File: config.mk
export PLATFORM = ihp-sg13g2
export DESIGN_NAME = voxel_dda_stepper
export DESIGN_NICKNAME = d
export VERILOG_FILES = /design/src/rtl/voxel_dda_stepper.sv
export SDC_FILE = /design/constraint.sdc
export NUM_CORES = 1
export LEC_CHECK = 0
export ABC_AREA = 1
export BUFFER_PORTS_ARGS = -buffer_cell sg13g2_buf_2
export CAP_MARGIN = 20
export CORE_MARGIN = 20
export CORE_UTILIZATION = 55
export CTS_BUF_LIST = sg13g2_buf_8
export DETAILED_ROUTE_END_ITERATION = 10
export GPL_TIMING_DRIVEN = 0
export PLACE_DENSITY = 0.77
export RECOVER_POWER = 100
export SLEW_MARGIN = 20
export SYNTH_ARGS = -nofsm -noshare
export SYNTH_HDL_FRONTEND = slang
export SYNTH_SLANG_ARGS = --single-unit
File: constraint.sdc
create_clock -name clk -period 2.55 [get_ports clk]
set_input_delay 0.1275 -clock clk [delete_from_list [all_inputs] [get_ports clk]]
set_output_delay 0.1275 -clock clk [all_outputs]
set_load 0.02 [all_outputs]
File: src/rtl/voxel_dda_stepper.sv
// 3D-DDA voxel traversal engine: walks a ray through a 32x32x32 grid, one voxel per accepted beat.
// Optional DDA_STEP_CNT_EN adds the out_step beat-index output.
module voxel_dda_stepper #(
  parameter int X_BITS    = 5,
  parameter int Y_BITS    = 5,
  parameter int Z_BITS    = 5,
  parameter int T_BITS    = 16,
  parameter int STEP_BITS = 8
) (
  input  logic                 clk,
  input  logic                 rst,
  input  logic                 start_valid,
  output logic                 start_ready,
  input  logic [X_BITS-1:0]    start_x,
  input  logic [Y_BITS-1:0]    start_y,
  input  logic [Z_BITS-1:0]    start_z,
  input  logic [1:0]           dir_x,
  input  logic [1:0]           dir_y,
  input  logic [1:0]           dir_z,
  input  logic [T_BITS-1:0]    tmax_x,
  input  logic [T_BITS-1:0]    tmax_y,
  input  logic [T_BITS-1:0]    tmax_z,
  input  logic [T_BITS-1:0]    tdelta_x,
  input  logic [T_BITS-1:0]    tdelta_y,
  input  logic [T_BITS-1:0]    tdelta_z,
  input  logic [STEP_BITS-1:0] max_steps,
  output logic                 out_valid,
  input  logic                 out_ready,
  output logic [X_BITS-1:0]    out_x,
  output logic [Y_BITS-1:0]    out_y,
  output logic [Z_BITS-1:0]    out_z,
  output logic                 out_last,
`ifdef DDA_STEP_CNT_EN
  output logic                 busy,
  output logic [STEP_BITS-1:0] out_step
`else
  output logic                 busy
`endif
);

  typedef enum logic {S_IDLE, S_RUN} state_t;

  state_t r_state, w_next_state;

  logic [X_BITS-1:0]    r_x;
  logic [Y_BITS-1:0]    r_y;
  logic [Z_BITS-1:0]    r_z;
  logic [1:0]           r_dir_x, r_dir_y, r_dir_z;
  logic [T_BITS-1:0]    r_tmax_x, r_tmax_y, r_tmax_z;
  logic [T_BITS-1:0]    r_tdelta_x, r_tdelta_y, r_tdelta_z;
  logic [STEP_BITS-1:0] r_eff_max;
  logic [STEP_BITS-1:0] r_cnt;

  logic w_act_x, w_act_y, w_act_z;
  logic w_sel_x, w_sel_y, w_sel_z;
  logic w_exit, w_budget_done, w_accept, w_beat;

  // Direction encoding: bit0 = axis moves, bit1 = negative when moving.
  assign w_act_x = r_dir_x[0];
  assign w_act_y = r_dir_y[0];
  assign w_act_z = r_dir_z[0];

  // Smallest tMax among moving axes; <= comparisons give X > Y > Z on ties.
  assign w_sel_x = w_act_x && (!w_act_y || (r_tmax_x <= r_tmax_y))
                           && (!w_act_z || (r_tmax_x <= r_tmax_z));
  assign w_sel_y = !w_sel_x && w_act_y && (!w_act_z || (r_tmax_y <= r_tmax_z));
  assign w_sel_z = !w_sel_x && !w_sel_y && w_act_z;

  assign w_exit = !(w_act_x || w_act_y || w_act_z)
               || (w_sel_x && (r_dir_x[1] ? (r_x == '0) : (r_x == '1)))
               || (w_sel_y && (r_dir_y[1] ? (r_y == '0) : (r_y == '1)))
               || (w_sel_z && (r_dir_z[1] ? (r_z == '0) : (r_z == '1)));

  assign w_budget_done = (r_cnt == (r_eff_max - STEP_BITS'(1)));

  assign start_ready = (r_state == S_IDLE);
  assign busy        = (r_state == S_RUN);
  assign out_valid   = (r_state == S_RUN);
  assign out_last    = (r_state == S_RUN) && (w_budget_done || w_exit);
  assign out_x       = r_x;
  assign out_y       = r_y;
  assign out_z       = r_z;
`ifdef DDA_STEP_CNT_EN
  assign out_step    = r_cnt;
`endif

  assign w_accept = start_valid && start_ready;
  assign w_beat   = out_valid && out_ready;

  function automatic logic [T_BITS-1:0] sat_add(input logic [T_BITS-1:0] a,
                                                input logic [T_BITS-1:0] b);
    logic [T_BITS:0] s;
    s = {1'b0, a} + {1'b0, b};
    return s[T_BITS] ? {T_BITS{1'b1}} : s[T_BITS-1:0];
  endfunction

  // NOTE: state registers use non-blocking (<=) so every flop samples pre-edge values.
  always_ff @(posedge clk) begin
    if (rst) r_state <= S_IDLE;
    else     r_state <= w_next_state;
  end

  // NOTE: the default assignment first keeps this block free of inferred latches.
  always_comb begin
    w_next_state = r_state;
    case (r_state)
      S_IDLE:  if (w_accept) w_next_state = S_RUN;
      S_RUN:   if (w_beat && out_last) w_next_state = S_IDLE;
      default: w_next_state = S_IDLE;
    endcase
  end

  always_ff @(posedge clk) begin
    if (rst) begin
      r_x        <= '0;
      r_y        <= '0;
      r_z        <= '0;
      r_dir_x    <= '0;
      r_dir_y    <= '0;
      r_dir_z    <= '0;
      r_tmax_x   <= '0;
      r_tmax_y   <= '0;
      r_tmax_z   <= '0;
      r_tdelta_x <= '0;
      r_tdelta_y <= '0;
      r_tdelta_z <= '0;
      r_eff_max  <= '0;
      r_cnt      <= '0;
    end else if (w_accept) begin
      r_x        <= start_x;
      r_y        <= start_y;
      r_z        <= start_z;
      r_dir_x    <= dir_x;
      r_dir_y    <= dir_y;
      r_dir_z    <= dir_z;
      r_tmax_x   <= tmax_x;
      r_tmax_y   <= tmax_y;
      r_tmax_z   <= tmax_z;
      r_tdelta_x <= tdelta_x;
      r_tdelta_y <= tdelta_y;
      r_tdelta_z <= tdelta_z;
      r_eff_max  <= (max_steps == '0) ? STEP_BITS'(1) : max_steps;
      r_cnt      <= '0;
    end else if (w_beat) begin
      r_cnt <= r_cnt + STEP_BITS'(1);
      // The final beat never steps, so coordinates cannot leave the grid.
      if (!out_last) begin
        if (w_sel_x) begin
          r_x      <= r_dir_x[1] ? r_x - 1'b1 : r_x + 1'b1;
          r_tmax_x <= sat_add(r_tmax_x, r_tdelta_x);
        end
        if (w_sel_y) begin
          r_y      <= r_dir_y[1] ? r_y - 1'b1 : r_y + 1'b1;
          r_tmax_y <= sat_add(r_tmax_y, r_tdelta_y);
        end
        if (w_sel_z) begin
          r_z      <= r_dir_z[1] ? r_z - 1'b1 : r_z + 1'b1;
          r_tmax_z <= sat_add(r_tmax_z, r_tdelta_z);
        end
      end
    end
  end

endmodule

==> impl_metrics.json, run 1 <==
{
  "status": "complete, but fails checks",
  "violations": "max-fanout violations",
  "grt_use_metal3": 0.202,
  "slew_headroom": 0.868,
  "drive_above_1_share": 0.215,
  "ys_warn_count": 1,
  "fin_skew_ns": 0.00734,
  "die_h_um": 223,
  "portBuffers": 146,
  "dp_hpwl_um": 36800,
  "fin_setup_tns_ns": 0,
  "grt_pass1_wl_um": 67700,
  "ys_ff_latch": 134,
  "wl_per_cell_um": 25.1,
  "crit_fanout": 8,
  "row_count": 47,
  "syn_avg_cell_area_um2": 13.0,
  "postRouteAntennaNets": 0,
  "power.total_mw": 6.66,
  "ir_drop_uv": 12400,
  "core_area_um2": 32400,
  "antenna_found_initial": 0,
  "globalRoute.totalOverflow": 0,
  "vias": 10400,
  "totalWireLength_um": 45700,
  "fanout_violations": 1,
  "drt_pre_antenna_iters": 5,
  "ioPinCount": 148,
  "finalWorstSetupSlack_ns": 0.0742,
  "start_util": 0.568,
  "drc_errors": 0,
  "synth_area_um2": 18400,
  "grt_max_degree": 17,
  "crit_chain": "inv_2 > nand2_1 > o21ai_1 > a221oi_1 > nand3_1 > nor4_1 > a21oi_1 > nand2b_1 > nand3_1 > buf_4 > nand2_2 > o21ai_1 > nor3_2 > a21oi_2 > buf_8 > buf_8 > buf_8 > buf_4 > nor3_2 > nor3_2",
  "clkTransAtPathRegs_ns": 0.03,
  "die_w_um": 223,
  "setup_viol": 0,
  "num_antenna_cells": 0,
  "period_minus_slack_ns": 2.48,
  "synth_top_cell_by_area": "dfrbpq_1",
  "final_core_util": 0.700,
  "grtUsageTotal": 0.120,
  "rsz0062_at_grt": "yes",
  "synth_top_area_frac": 0.356,
  "critPathBufInv": 6,
  "critPathRequiredTime_ns": 2.73,
  "synth.distinct_cells": 33,
  "syn_inst": 1413,
  "clockRootBuffer": "buf_8",
  "gp_congestion": 0.545,
  "finalMaxSlewViolations": 0,
  "fmax_mhz": 404,
  "nNetsFinal": 1942,
  "leakagePower_nw": 757,
  "die-area_um2": 49700,
  "seq_area_frac_synth": 0.356,
  "dp_slack_ns": -0.292,
  "tightest_slew_ns": 0.330,
  "grt_pass1_vias": 10200,
  "cp_slowest_cell": "dfrbpq_1",
  "tap_cells": 0,
  "final-hold-violation-count": 0,
  "cts_buffer_depth": 3,
  "power.density_nw_per_um2": 294,
  "ys_top_cells_by_area": "dfrbpq_1 (36%), o21ai_1 (8.6%), nand2_1 (7.0%), nor3_2 (6.5%), a21oi_1 (6.3%)",
  "first_iter_violations": 549,
  "hold_class": "in -> reg",
  "critPathTopFamily": "simple AND/OR/NAND/NOR gates",
  "slowest_delay_ns": 0.25,
  "syn2layout_area_growth_pct": 23.2,
  "maxCapViolCount": 0,
  "cts_sinks": 134,
  "numCtsBuffers": 49,
  "grtUsagemetal2": 0.282,
  "grt_use_metal4": 0.00330,
  "htree_levels": 5,
  "critPathArrivalTime_ns": 2.65,
  "cts_tree": "built",
  "clock_latency_ns": 0.30,
  "busiest_layer": "Metal2",
  "vias_per_cell": 5.72,
  "worstSetupPathType": "reg -> reg",
  "crit_path_end_kind": "register",
  "start_kind": "register",
  "finalCritPeriodShare": 0.971
}
==> sequential cells by signal (all words and copies together), names as in the netlist <==
| name | count |
|---|---|
| out_x | 5 |
| r_tdelta_x | 16 |
| busy | 1 |
| out_y | 5 |
| r_dir_y | 2 |
| r_dir_x | 2 |
| r_tdelta_y | 16 |
| r_tmax_y | 16 |
| r_dir_z | 2 |
| r_cnt | 8 |
| r_eff_max | 8 |
| r_tmax_z | 16 |
| r_tdelta_z | 16 |
| r_tmax_x | 16 |
| out_z | 5 |
==> cell type report <==
cell class	instances	area, um^2
sequential	134	6570
clock buffer	49	1160
clock inverter	6	32.7
fill	1603	9730
tie	134	973
buffer	82	1140
timing repair buffer	216	2030
inverter	199	1160
multi-input combinational	997	9620
==> stage by stage <==
step	area, um^2	std cells	hold slack, ns
2_1_floorplan	19400	1546	0.240
3_3_place_gp	20700	1692	0.267
3_5_place_dp	21100	1743	0.250
4_1_cts	22400	1806	0.0112
5_1_grt	22700	1817	0.00470
6_report	22700	1817	0.0356
==> what timing repair did <==
action / in CTS / in global routing
endpoints found under the setup margin: 45 / 53
pin swaps: 3 / 17
hold buffers: 5 / 0
setup buffers: 3 / 10
endpoints found under the hold margin: 5 / 0
gates resized for setup: 15 / 38
==> Yosys cell counts, drive strengths merged <==
library cell  count
nor4              8
and2             14
a221oi            5
nor2b            38
a21o              3
a22oi            28
buf              82
nand2           215
nand3            44
nor3            122
nand2b           10
dfrbpq          134
nand4             6
xor2             35
inv             199
tiehi             1
o21ai           174
xnor2            21
nor2            141
a21oi           133
==> cell usage in the layout, fill, tap and decap left out, types with 6 or more instances in the layout <==
cell / count
xnor2_1: 21
a21oi_2: 6
a21oi_1: 127
nor4_1: 6
inv_1: 190
buf_1: 101
nand2b_1: 8
and2_1: 14
inv_2: 8
dfrbpq_1: 131
nor2_1: 140
buf_2: 144
nor2b_1: 38
nor3_1: 41
nand3_1: 44
xor2_1: 35
nand4_1: 6
nand2_2: 39
nor3_2: 81
o21ai_1: 174
buf_8: 85
buf_4: 11
nand2_1: 176
tiehi: 134
a22oi_1: 28
==> power by group <==
| part | switching (mW) | total [mW] | internal, mW |
|---|---|---|---|
| Combinational | 0.819 | 1.37 | 0.554 |
| Sequential | 0.0925 | 3.15 | 3.06 |
| Clock | 0.719 | 2.13 | 1.41 |
==> metal layers <==
layer / part of all wire / wire (um) / vias to the layer above
Metal1: - / - / 5393
Metal2: 0.49 / 22300 / 4637
Metal3: 0.46 / 20900 / 354
Metal4: 0.054 / 2450 / 7
Metal5: 0.0016 / 71 / -
==> tightest hold or removal path, stage by stage <==
cell and delay, ns:
buf_2 0.05, o21ai_1 0.06, a21oi_1 0.04
==> final timing paths <==
check                             start                    endpoint  slack (ns)  cells past startpoint
max            r_tmax_x[5]$_SDFFE_PP0P_    r_tmax_x[9]$_SDFFE_PP0P_        0.07                     20
min                         tdelta_x[1]  r_tdelta_x[1]$_SDFFE_PP0P_        0.04                      3
max reg2reg    r_tmax_x[5]$_SDFFE_PP0P_    r_tmax_x[9]$_SDFFE_PP0P_        0.07                     20
min reg2reg  r_tdelta_x[1]$_SDFFE_PP0P_  r_tdelta_x[1]$_SDFFE_PP0P_        0.30                      2
==> cell families after synthesis <==
| group | after synthesis | share of synthesized area |
|---|---|---|
| buf+inv | 281 | 0.125 |
| simple gates | 598 | 0.299 |
| compound gates | 343 | 0.175 |
| other cells | 1 | 0.000394 |
| flops | 134 | 0.356 |
| xor+xnor | 56 | 0.0441 |
(Power assumes the default switching activity.)
==> run 2: changes to the inputs <==
PLACE_DENSITY = 0.89   (was 0.77)
==> impl_metrics.json, run 2 (synthesis results as in run 1) <==
{
  "fmax_mhz": 401,
  "ioPinCount": 148,
  "setup_viol": 0,
  "cts_tree": "built",
  "core_area_um2": 32400,
  "vias_per_cell": 5.86,
  "first_iter_violations": 566,
  "clockRootBuffer": "buf_8",
  "setup.reg_to_reg.worst_slack_ns": 0.06,
  "crit_path_end_kind": "register",
  "critPathArrivalTime_ns": 2.67,
  "start_util": 0.568,
  "die_h_um": 223,
  "reg2regPathDepth": 19,
  "dp_slack_ns": -0.300,
  "nNetsFinal": 1942,
  "num_antenna_cells": 0,
  "critPathRequiredTime_ns": 2.73,
  "grt_max_degree": 17,
  "fin_skew_ns": 0.0109,
  "cts_sinks": 134,
  "start_kind": "register",
  "ir_drop_uv": 9050,
  "syn2layout_area_growth_pct": 22.8,
  "antenna_found_initial": 0,
  "die-area_um2": 49700,
  "hold_ws_ns": 0.0304,
  "violations": "max-fanout violations",
  "portBuffers": 146,
  "cts_buffer_depth": 3,
  "numCtsBuffers": 49,
  "place_inst": 1741,
  "tightest_slew_ns": 0.300,
  "layout_commonest_cell": "inv_1",
  "period_minus_slack_ns": 2.49,
  "dp_hpwl_um": 37500,
  "grt_pass1_vias": 10100,
  "die_w_um": 223,
  "drt_pre_antenna_iters": 4,
  "fin_setup_tns_ns": 0,
  "finalWorstSetupSlack_ns": 0.0560,
  "hold_class": "in -> reg",
  "htree_levels": 5,
  "tap_cells": 0,
  "wl_metal4_um": 3630,
  "gp_congestion": 0.552,
  "maxCapViolCount": 0,
  "grtUsageTotal": 0.122,
  "crit_fanout": 8,
  "final-hold-violation-count": 0,
  "min_path_cells": 3,
  "clock_latency_ns": 0.31,
  "worstSetupPathType": "reg -> reg",
  "slew_headroom": 0.880,
  "status": "complete, but fails checks",
  "clkTransAtPathRegs_ns": 0.03,
  "leakagePower_nw": 769,
  "fin_area_um2": 22600,
  "drive_above_1_share": 0.216,
  "row_count": 47,
  "layoutNonFillerInstCount": 1817,
  "finalMaxSlewViolations": 0,
  "drc_errors": 0,
  "fanout_violations": 1,
  "finalCritPeriodShare": 0.978,
  "wl_per_cell_um": 25.6,
  "globalRoute.totalOverflow": 0,
  "wl_metal2_um": 22600,
  "postRouteAntennaNets": 0,
  "route.metal3.wl_um": 20200,
  "dpl-instance-area_um2": 21100,
  "power.density_nw_per_um2": 295,
  "n_fill_cell": 1572,
  "vias": 10700,
  "final_cell_mix": "inv_1 (187), nand2_1 (176), o21ai_1 (174)",
  "grt_pass1_wl_um": 69200,
  "totalWireLength_um": 46500
}
## run 2: cell count changes in the layout (fill, tap and decap cells not counted), moves of 2 or more
cell | previous run | this run
buf_1 | 101 | 108
buf_4 | 11 | 15
buf_2 | 144 | 139
inv_1 | 190 | 187
nor2_1 | 140 | 138
nor3_1 | 41 | 39
nor2_2 | 1 | 3
inv_2 | 8 | 11
buf_8 | 85 | 80
nor3_2 | 81 | 83
## run 2: power breakdown
group / internal [mW] / switching (mW)
sequential: 3.06 / 0.0944
clock: 1.41 / 0.719
combinational: 0.543 / 0.834
## run 2: final timing paths
kind / from / endpoint
min: tdelta_y[2] / r_tdelta_y[2]$_SDFFE_PP0P_
max: r_tmax_z[15]$_SDFFE_PP0P_ / r_tmax_z[4]$_SDFFE_PP0P_
min reg2reg: r_tdelta_y[4]$_SDFFE_PP0P_ / r_tdelta_y[4]$_SDFFE_PP0P_
max reg2reg: r_tmax_z[15]$_SDFFE_PP0P_ / r_tmax_z[4]$_SDFFE_PP0P_
## run 2: through the flow
step	util	total power, mW
6_report	0.698	6.66
5_1_grt	0.698	6.91
4_1_cts	0.692	6.61
3_5_place_dp	0.650	4.47
3_3_place_gp	0.639	4.38
2_1_floorplan	-	4.08
## run 2: metal layers
layer / vias up / GRT usage / share of wire
Metal1: 5410 / - / -
Metal2: 4661 / 0.297 / 0.49
Metal3: 565 / 0.196 / 0.43
Metal4: 14 / 0.00749 / 0.078
Metal5: - / 0 / 0.0026
## run 2: critical path: stages (launching register included)
cell and delay, ns:
dfrbpq_2 0.23, inv_8 0.04, nand2_1 0.03, o21ai_1 0.09, nor3_2 0.11, nand3_1 0.15, nor4_2 0.17, nand4_1 0.19
nand3_1 0.09, nand3_1 0.08, buf_4 0.10, nand2_2 0.04, o21ai_1 0.12, nor3_2 0.17, buf_2 0.14, a21oi_2 0.12
buf_8 0.11, buf_4 0.11, nor3_1 0.18, nor3_2 0.07
## run 2: area by class of cell
type | count | area (um^2) | share of cell area
buffer | 82 | 1070 | 0.0474
clock buffer | 49 | 1160 | 0.0511
clock inverter | 6 | 32.7 | 0.00144
inverter | 199 | 1160 | 0.0514
multi-input combinational | 997 | 9650 | 0.427
sequential | 134 | 6570 | 0.291
tie | 134 | 973 | 0.0430
timing repair buffer | 216 | 2000 | 0.0886
## run 2: repair_timing
item                                    in CTS  in global routing
setup buffers                                3                 10
pin swaps                                    2                 14
gates cloned                                 0                  0
endpoints found under the setup margin      53                 54
resized for setup                           15                 45
endpoints found under the hold margin        5                  0
hold buffers                                 5                  0
==> run 3: changes to the inputs <==
CORE_UTILIZATION = 45   (was 55)
PLACE_DENSITY = 0.77   (was 0.89)
SETUP_SLACK_MARGIN = 0.4   (was unset)
==> impl_metrics.json, run 3 (synthesis results as in run 1) <==
{
  "cts_tree": "built",
  "multiInputGateArea_um2": 9800,
  "hold_class": "in -> reg",
  "violations": "max-fanout violations",
  "grtUsageTotal": 0.116,
  "worstSetupPathType": "reg -> reg",
  "syn2layout_area_growth_pct": 34.5,
  "critPathArrivalTime_ns": 2.67,
  "seq_area_um2": 6590,
  "die_h_um": 242,
  "maxCapViolCount": 0,
  "core_area_um2": 39700,
  "dpl-instance-area_um2": 21100,
  "hold_ws_ns": 0.0243,
  "tap_cells": 0,
  "first_iter_violations": 864,
  "ioPinCount": 148,
  "nNetsFinal": 2094,
  "period_minus_slack_ns": 2.50,
  "drive_above_1_share": 0.252,
  "num_antenna_cells": 0,
  "grt_pass1_vias": 10900,
  "n_fill_cell": 2094,
  "clkTransAtPathRegs_ns": 0.03,
  "final_core_util": 0.623,
  "vias_per_cell": 5.84,
  "antenna_found_initial": 0,
  "critPathRequiredTime_ns": 2.71,
  "cts_buffer_depth": 3,
  "tightest_slew_ns": 0.326,
  "status": "complete, but fails checks",
  "vias": 11500,
  "postRouteAntennaNets": 0,
  "setup_viol": 0,
  "fin_area_um2": 24800,
  "clock_latency_ns": 0.32,
  "power.density_nw_per_um2": 280,
  "grt_pass1_wl_um": 77600,
  "numCtsBuffers": 49,
  "slew_headroom": 0.870,
  "drc_errors": 0,
  "row_count": 52,
  "rsz0062_at_grt": "yes",
  "finalMaxSlewViolations": 0,
  "final-hold-violation-count": 0,
  "fin_skew_ns": 0.0207,
  "cp_slowest_cell": "dfrbpq_1",
  "clockRootBuffer": "buf_8",
  "fin_setup_tns_ns": 0,
  "totalWireLength_um": 53600,
  "leakagePower_nw": 1120,
  "ir_drop_uv": 7520,
  "grt_max_degree": 17,
  "fmax_mhz": 400,
  "drt_pre_antenna_iters": 4,
  "critPathTopFamily": "buffers and inverters",
  "start_kind": "register",
  "gp_congestion": 0.544,
  "crit_path_end_kind": "register",
  "finalCritPeriodShare": 0.981,
  "slowest_delay_ns": 0.18,
  "finalWorstSetupSlack_ns": 0.0479,
  "dp_hpwl_um": 39200,
  "fanout_violations": 1,
  "start_util": 0.464,
  "die-area_um2": 58700,
  "final_cell_mix": "buf_1 (201), inv_1 (185), o21ai_1 (174)",
  "htree_levels": 5,
  "crit_fanout": 2,
  "dp_slack_ns": -0.413,
  "wl_per_cell_um": 27.2,
  "die_w_um": 242,
  "critPathBufInv": 25,
  "globalRoute.totalOverflow": 0,
  "cp_common_cell": "buf_1",
  "cts_sinks": 134,
  "layout_commonest_cell": "buf_1",
  "portBuffers": 146
}
## run 3: cell count changes in the layout (fill, tap and decap cells not counted), moves of 12 or more
cell      previous run  this run
dfrbpq_2             4        16
buf_1              108       201
nor2_1             138       101
buf_16               0        16
buf_2              139       168
nor2_2               3        40
dfrbpq_1           130       118
## run 3: final timing paths
check	depth (start not counted)	to	startpoint	slack, ns
worst min-delay path	3	out_x[0]$_SDFFE_PP0P_	start_x[0]	0.02
worst max-delay path	30	r_tmax_y[2]$_SDFFE_PP0P_	r_tmax_y[0]$_SDFFE_PP0P_	0.05
worst min register to register	2	r_tdelta_z[1]$_SDFFE_PP0P_	r_tdelta_z[1]$_SDFFE_PP0P_	0.30
worst max register to register	30	r_tmax_y[2]$_SDFFE_PP0P_	r_tmax_y[0]$_SDFFE_PP0P_	0.05
## run 3: power by group
part	switching (mW)	internal [mW]
Sequential	0.0971	3.07
Clock	0.752	1.41
Combinational	0.920	0.689
Total	1.77	5.17
## run 3: what timing repair did
action / 4_1_cts / 5_1_grt
setup buffers: 116 / 39
endpoints found under the hold margin: 3 / 12
hold buffers: 3 / 12
resized for setup: 147 / 102
endpoints found under the setup margin: 64 / 81
pin swaps: 84 / 54
## run 3: metrics by stage
step / total power [mW] / std cells
after floorplan: 4.08 / 1546
after global placement: 4.39 / 1692
after CTS: 6.83 / 1918
after global routing: 7.18 / 1969
after detailed placement: 4.48 / 1744
final: 6.94 / 1969
## run 3: cell type report
| cell class | count | area share |
|---|---|---|
| clock buffer | 49 | 0.0467 |
| multi-input combinational | 997 | 0.396 |
| clock inverter | 6 | 0.00132 |
| tie | 134 | 0.0393 |
| inverter | 199 | 0.0487 |
| timing repair buffer | 368 | 0.157 |
| buffer | 82 | 0.0455 |
| sequential | 134 | 0.266 |
## run 3: routing by layer
layer / wire length (um) / vias up / track usage / share of wire
Metal5: 179 / - / 0 / 0.0033
Metal4: 4260 / 22 / 0.00736 / 0.079
Metal3: 23300 / 589 / 0.187 / 0.43
Metal2: 25900 / 5197 / 0.280 / 0.48
Metal1: - / 5696 / - / -
## run 3: worst register-to-register path, delay by kind of cell (launching register included)
family | cells | stage delay, ns
buffers and inverters | 25 | 1.71
AO/OA/AOI/OAI | 1 | 0.15
XOR/XNOR | 1 | 0.12
AND/OR/NAND/NOR | 3 | 0.19
flip-flops | 1 | 0.18
